File: config.mk
export PLATFORM = ihp-sg13g2
export DESIGN_NAME = adder_arbiter
export DESIGN_NICKNAME = d
export VERILOG_FILES = /design/src/rtl/adder_arbiter.sv
export SDC_FILE = /design/constraint.sdc
export NUM_CORES = 1
export LEC_CHECK = 0
export BUFFER_PORTS_ARGS = -buffer_cell sg13g2_buf_4
export CAP_MARGIN = 20
export CORE_UTILIZATION = 25
export CTS_CLUSTER_SIZE = 6
export DETAILED_ROUTE_END_ITERATION = 16
export PLACE_DENSITY = 0.54
export SETUP_SLACK_MARGIN = 0.02
export SLEW_MARGIN = 10
export SYNTH_ARGS = -nofsm -noshare
export SYNTH_HDL_FRONTEND = slang
export SYNTH_HIERARCHICAL = 1
export SYNTH_SLANG_ARGS = --single-unit
export TNS_END_PERCENT = 10
File: constraint.sdc
create_clock -name clk -period 2 [get_ports clk]
set_clock_uncertainty 0.05 [all_clocks]
set_input_delay 0.4 -clock clk [delete_from_list [all_inputs] [get_ports clk]]
set_output_delay 0.4 -clock clk [all_outputs]
set_load 0.01 [all_outputs]
File: src/rtl/adder_arbiter.sv
// Two-requester round-robin arbiter sharing a single 8-bit adder.
// One operation per two cycles: grant/latch in IDLE, add/complete in ADD.

module adder_8bit (
  input  logic [7:0] a,
  input  logic [7:0] b,
  input  logic       cin,
  output logic [7:0] sum
);
  assign sum = a + b + {7'd0, cin};
endmodule

module adder_arbiter (
  input  logic       clk,
  input  logic       rst,
  input  logic [1:0] req,
  input  logic [7:0] a0,
  input  logic [7:0] b0,
  input  logic [7:0] a1,
  input  logic [7:0] b1,
  output logic [1:0] gnt,
  output logic [1:0] done,
  output logic [7:0] result,
  output logic       busy
);

  typedef enum logic {IDLE, ADD} state_t;

  state_t     state_q, state_d;
  logic [7:0] op_a_q, op_a_d;
  logic [7:0] op_b_q, op_b_d;
  logic       owner_q, owner_d;
  logic       last_q, last_d;
  logic [1:0] gnt_q, gnt_d;
  logic [1:0] done_q, done_d;
  logic       busy_q, busy_d;
  logic [7:0] result_q, result_d;
  logic [7:0] sum;
  logic       win;

  adder_8bit u_adder (
    .a   (op_a_q),
    .b   (op_b_q),
    .cin (1'b0),
    .sum (sum)
  );

  always_comb begin
    state_d  = state_q;
    op_a_d   = op_a_q;
    op_b_d   = op_b_q;
    owner_d  = owner_q;
    last_d   = last_q;
    result_d = result_q;
    gnt_d    = '0;
    done_d   = '0;
    busy_d   = 1'b0;
    win      = 1'b0;
    case (state_q)
      IDLE: begin
        if (req != 2'b00) begin
          // On contention the requester that did not go last wins.
          win     = (req == 2'b11) ? ~last_q : req[1];
          op_a_d  = win ? a1 : a0;
          op_b_d  = win ? b1 : b0;
          gnt_d   = win ? 2'b10 : 2'b01;
          busy_d  = 1'b1;
          owner_d = win;
          state_d = ADD;
        end
      end
      ADD: begin
        result_d = sum;
        done_d   = owner_q ? 2'b10 : 2'b01;
        last_d   = owner_q;
        state_d  = IDLE;
      end
      default: state_d = IDLE;
    endcase
  end

  always_ff @(posedge clk) begin
    if (rst) begin
      state_q  <= IDLE;
      op_a_q   <= '0;
      op_b_q   <= '0;
      owner_q  <= 1'b0;
      last_q   <= 1'b1;
      gnt_q    <= '0;
      done_q   <= '0;
      busy_q   <= 1'b0;
      result_q <= '0;
    end else begin
      state_q  <= state_d;
      op_a_q   <= op_a_d;
      op_b_q   <= op_b_d;
      owner_q  <= owner_d;
      last_q   <= last_d;
      gnt_q    <= gnt_d;
      done_q   <= done_d;
      busy_q   <= busy_d;
      result_q <= result_d;
    end
  end

  assign gnt    = gnt_q;
  assign done   = done_q;
  assign busy   = busy_q;
  assign result = result_q;

endmodule

==> results.cfg, run 1 <==
[placement]
dp.cells = 322
place_area_um2 = 4510
dp_hpwl_mm = 6.22
portBuffers = 48
place.gp.congestion = 0.525

[worst_setup_path]
ff2ff_path_depth = 8
worst_ep_arrival_time_ps = 1360
cp.required_ps = 2050
critical_path.endpoint = result[6]
r2r_start = op_b_q[0]
crit_path_end_kind = flop
worstReg2RegEnd = result[6]
rrSetupSlack_ps = 690
crit_type = flop to flop
crit_path_start_kind = flop
crit_path_start = op_b_q[0]
path_max_fanout = 5

[detailed_routing]
vias_per_cell = 5.71
drt_first_pass_iters = 4
wl_metal3_mm = 3.60
dr_total_vias = 1896
metal4WireLength_um = 63
routedWlPerCell_um = 22.8
drc_errors = 0
wl_metal2_mm = 3.90
ant_nets = 0
finalWirelength_mm = 7.56
drt_first_iter_violations = 119

[final_layout]
seq_area_um2 = 1520
finalNonFillerCells = 332
fin_area_um2 = 4640
final_nets = 369
syn2layout_area_growth_pct = 25.7
fill_cells = 978
num_antenna_cells = 0
multi_input_area_um2 = 1730
final_cell_mix = 57 x buf_4, 33 x a221oi_1, 31 x dfrbpq_1, 31 x tiehi, 26 x nand2_1
drive_gt1_frac = 0.193
layout_commonest_cell = buf_4

[floorplan]
die-width_um = 157
dieArea_um2 = 24500
fp.dieH_um = 157
core.rowCount = 31
start_util = 0.260
taps = 0
core_area_um2 = 14200
pin_count = 49

[power]
ir_drop_mv = 6.01
cellPowerDensity_nw_per_um2 = 328
power.leakage_nw = 612

[clock_network]
clock-sinks = 31
cts_buffers = 9
postCtsSetupRepairBufs = 0
cts_buffer_depth = 2
cts_tree = built
clk_pin_slew_ps = 30
htree_levels = 3
cts_hold_buf = 0
cts_root_buf = buf_4
cts_resized = 0
clock_latency_ps = 220

[timing]
setup_tns_ps = 0
setup_viol = 0
period_share = 0.657
fin_crit_ps = 1310
hold_viol = 0
rsz0062_at_grt = no
slew_headroom = 0.848
worst_pin_slew_ps = 380
drv_fanout = 0
clock.fmax_mhz = 762
slew_violations = 0

[synthesis]
ys_seq_area_frac = 0.411
syn_area_per_cell_um2 = 15.6
synth_top_area_share = 0.411
ys_ff_latch = 31
yosysTopAreaCell = dfrbpq_1
synth_warnings = 4
synthTopCellsByArea = dfrbpq_1 41%, a221oi_1 13%, o21ai_1 5.4%
syn-instance-count = 237
netlist_area_um2 = 3690
synthDistinctLibCells = 32

[min_path]
min_path_type = flop to flop

[global_routing]
grtUsageTotal = 0.0443
gr-total-overflow = 0
antenna_found_initial = 0
grt_pass1_wl_mm = 12.1
grt_max_degree = 9
grt_pass1_vias = 1998

[status]
status = completed

[run]
timing.max_cap.violations = 0
## power breakdown
part	switching [mW]	internal (mW)
Sequential	0.0350	0.901
Combinational	0.135	0.138
Clock	0.150	0.166
Total	0.320	1.20
## worst max-delay path, stage by stage (launching register included)
cell      delay (ps)
dfrbpq_1         230
a21oi_2           80
or3_2            210
and3_1           100
o21ai_1          160
nor3_1            90
nor4_2           140
nand2_1           70
a21oi_1           60
## stage by stage
stage	utilization	setup slack, ps	hold WS, ps	power [mW]
final	0.327	687	255	1.52
after global routing	0.327	555	282	1.61
after floorplan	-	787	214	1.13
after global placement	0.318	637	246	1.22
after detailed placement	0.318	617	250	1.22
after CTS	0.327	682	263	1.54
## worst min-delay path by stage
stage,from,end,cells after the start
after floorplan,owner_q,done[0],1
after global placement,result[2],result[2],2
after detailed placement,result[2],result[2],2
after CTS,result[7],result[7],2
after global routing,result[7],result[7],2
final,result[7],result[7],2
## synthesized netlist by cell type (all sizes together)
library cell and count:
nand3 3, nand3b 2, or2 1, a221oi 33, dfrbpq 31, and3 2
nor2 12, tielo 1, tiehi 1, buf 18, nor4 1, a22oi 2
inv 23, a21o 1, nand2 27, or3 1, mux2 2, o21ai 22
xnor2 11, nor3 7, xor2 3, a21oi 14, and2 19
## registers in the layout (all words and copies together), names as in the netlist
| name | cells |
|---|---|
| done | 2 |
| gnt | 2 |
| op_b_q | 8 |
| result | 8 |
| state_q | 1 |
| last_q | 1 |
| op_a_q | 8 |
| owner_q | 1 |
## routing by layer
| metal | vias up | track usage | share of wire |
|---|---|---|---|
| Metal5 | - | 0 | 0 |
| Metal4 | 0 | 0 | 0.0083 |
| Metal3 | 22 | 0.0778 | 0.48 |
| Metal2 | 853 | 0.102 | 0.52 |
| Metal1 | 1021 | - | - |
## area by class of cell
| class | instances | area share |
|---|---|---|
| Sequential cell | 31 | 0.327 |
| Tie cell | 33 | 0.0516 |
| Clock inverter | 1 | 0.00117 |
| Timing Repair Buffer | 72 | 0.188 |
| Inverter | 23 | 0.0313 |
| Clock buffer | 9 | 0.0281 |
| Multi-Input combinational cell | 163 | 0.373 |
## kinds of logic (layout without fill, tap and decap cells)
kind of cell,after synthesis,in the layout,synth area share
simple gates,75,75,0.175
compound gates,72,72,0.229
buf+inv,41,105,0.116
flops,31,31,0.411
xor+xnor,14,14,0.0550
other cells,2,33,0.00393
mux,2,2,0.00983
Power figures use the tool's default switching activity.
==> run 2, diff against run 1 <==
PLACE_DENSITY = 0.56   (was 0.54)
clock period = 1.1 ns   (was 2 ns; I/O delays follow)
==> results.cfg, run 2 (same netlist as run 1, synthesis figures left out) <==
[worst_setup_path]
worstPathCellList = a21oi_2 -> or3_2 -> and3_1 -> o21ai_1 -> buf_1 -> xnor2_1 -> nand2_1 -> a21oi_1
worst_ep_arrival_time_ps = 1280
cp.required_ps = 1150
max_stage_delay_ps = 200
crit_path_end_kind = flop
crit_type = flop to flop
crit_path_start_kind = flop
worst_path_max_delay_cell = dfrbpq_2
path_max_fanout = 4

[clock_network]
cts_tree = built
clk_pin_slew_ps = 40
clock-sinks = 31
clock_latency_ps = 230
cts_buffer_depth = 2
cts_buffers = 9
htree_levels = 3
cts_root_buf = buf_4
cts_hold_buf = 0

[placement]
place_area_um2 = 4840
place.gp.congestion = 0.508
portBuffers = 48
dp_hpwl_mm = 6.43

[global_routing]
grt_max_degree = 9
gr-total-overflow = 0
grt_pass1_vias = 2110
antenna_found_initial = 0
grtUsageTotal = 0.0464
grt_pass1_wl_mm = 12.5

[status]
violations = negative setup slack
status = finished with violations

[timing]
setup_tns_ps = -388
drv_fanout = 0
clock.fmax_mhz = 814
period_share = 1.12
rsz0062_at_grt = yes
setup_viol = 5
worst_pin_slew_ps = 204
setup_ws_ps = -129
fin_crit_ps = 1230
hold_ws_ps = 102
slew_headroom = 0.919
hold_viol = 0
slew_violations = 0

[detailed_routing]
routedWlPerCell_um = 20.7
dr_total_vias = 1973
finalWirelength_mm = 7.76
ant_nets = 0
drc_errors = 0
drt_first_pass_iters = 4
drt_first_iter_violations = 151
vias_per_cell = 5.28

[final_layout]
fill_cells = 964
multi_input_area_um2 = 1760
syn2layout_area_growth_pct = 37.1
drive_gt1_frac = 0.225
seq_area_um2 = 1530
final_cell_mix = 60 x buf_4, 56 x buf_1, 33 x a221oi_1, 31 x tiehi, 26 x dfrbpq_1
layout_commonest_cell = buf_4
final_nets = 406
num_antenna_cells = 0
fin_area_um2 = 5060

[floorplan]
core_area_um2 = 14200
dieArea_um2 = 24500
taps = 0
core.rowCount = 31
start_util = 0.260
pin_count = 49
die-width_um = 157
fp.dieH_um = 157

[power]
power.leakage_nw = 591
cellPowerDensity_nw_per_um2 = 574
power_mw = 2.91
ir_drop_mv = 9.41

[run]
timing.max_cap.violations = 0

[min_path]
min_path_type = primary input to flop
run 2: changes by cell type in the layout (fill, tap and decap cells not counted):
cell / before / now
buf_2: 0 / 4
nor3_1: 7 / 5
dfrbpq_1: 31 / 26
nor3_2: 0 / 2
a21oi_2: 1 / 3
nand2_1: 26 / 25
buf_1: 24 / 56
nand2_2: 1 / 2
dfrbpq_2: 0 / 5
buf_8: 0 / 3
buf_4: 57 / 60
a21oi_1: 13 / 11
run 2: routing by layer:
| layer | track usage | vias up | wire (um) |
|---|---|---|---|
| Metal3 | 0.0798 | 23 | 3600 |
| Metal5 | 0 | - | 0 |
| Metal1 | - | 1109 | - |
| Metal2 | 0.109 | 841 | 4020 |
| Metal4 | 0 | 0 | 135 |
run 2: timing repair:
item | in CTS | in global routing
setup buffers | 2 | 0
gates resized for setup | 6 | 3
endpoints found under the hold margin | 0 | 0
endpoints found under the setup margin | 5 | 5
pin swaps | 10 | 0
run 2: critical path: cells and delay by family (launching register included):
| family | cells | cell delay, ps |
|---|---|---|
| and+or+nand+nor | 3 | 350 |
| AOI/OAI and AO/OA | 3 | 310 |
| xor gates and xnor gates | 1 | 90 |
| buffers and inverters | 1 | 120 |
| DFF | 1 | 200 |
run 2: stage by stage:
step,utilization,cells,setup slack [ps]
floorplan,-,268,-111
global placement,0.342,357,-115
detailed placement,0.342,357,-152
CTS,0.357,374,-127
global route,0.357,374,-202
finish,0.357,374,-129
run 2: power by group:
group	switching, mW	internal, mW
combinational	0.280	0.307
sequential	0.0494	1.64
clock	0.278	0.352
total	0.607	2.30
run 2: area by class of cell:
class	count	share of cell area
multi-input cells	163	0.348
repair buffers	109	0.241
inverters	23	0.0287
clock buffers	14	0.0330
clock inverters	1	0.00108
tie cells	33	0.0473
flip-flops and latches	31	0.302
run 2: worst paths after layout:
path	end	cells past startpoint	from	slack (ps)
max	result[5]	8	op_b_q[0]	-130
min	result[1]	2	rst	100
max reg2reg	result[5]	8	op_b_q[0]	-130
min reg2reg	result[3]	2	result[3]	260
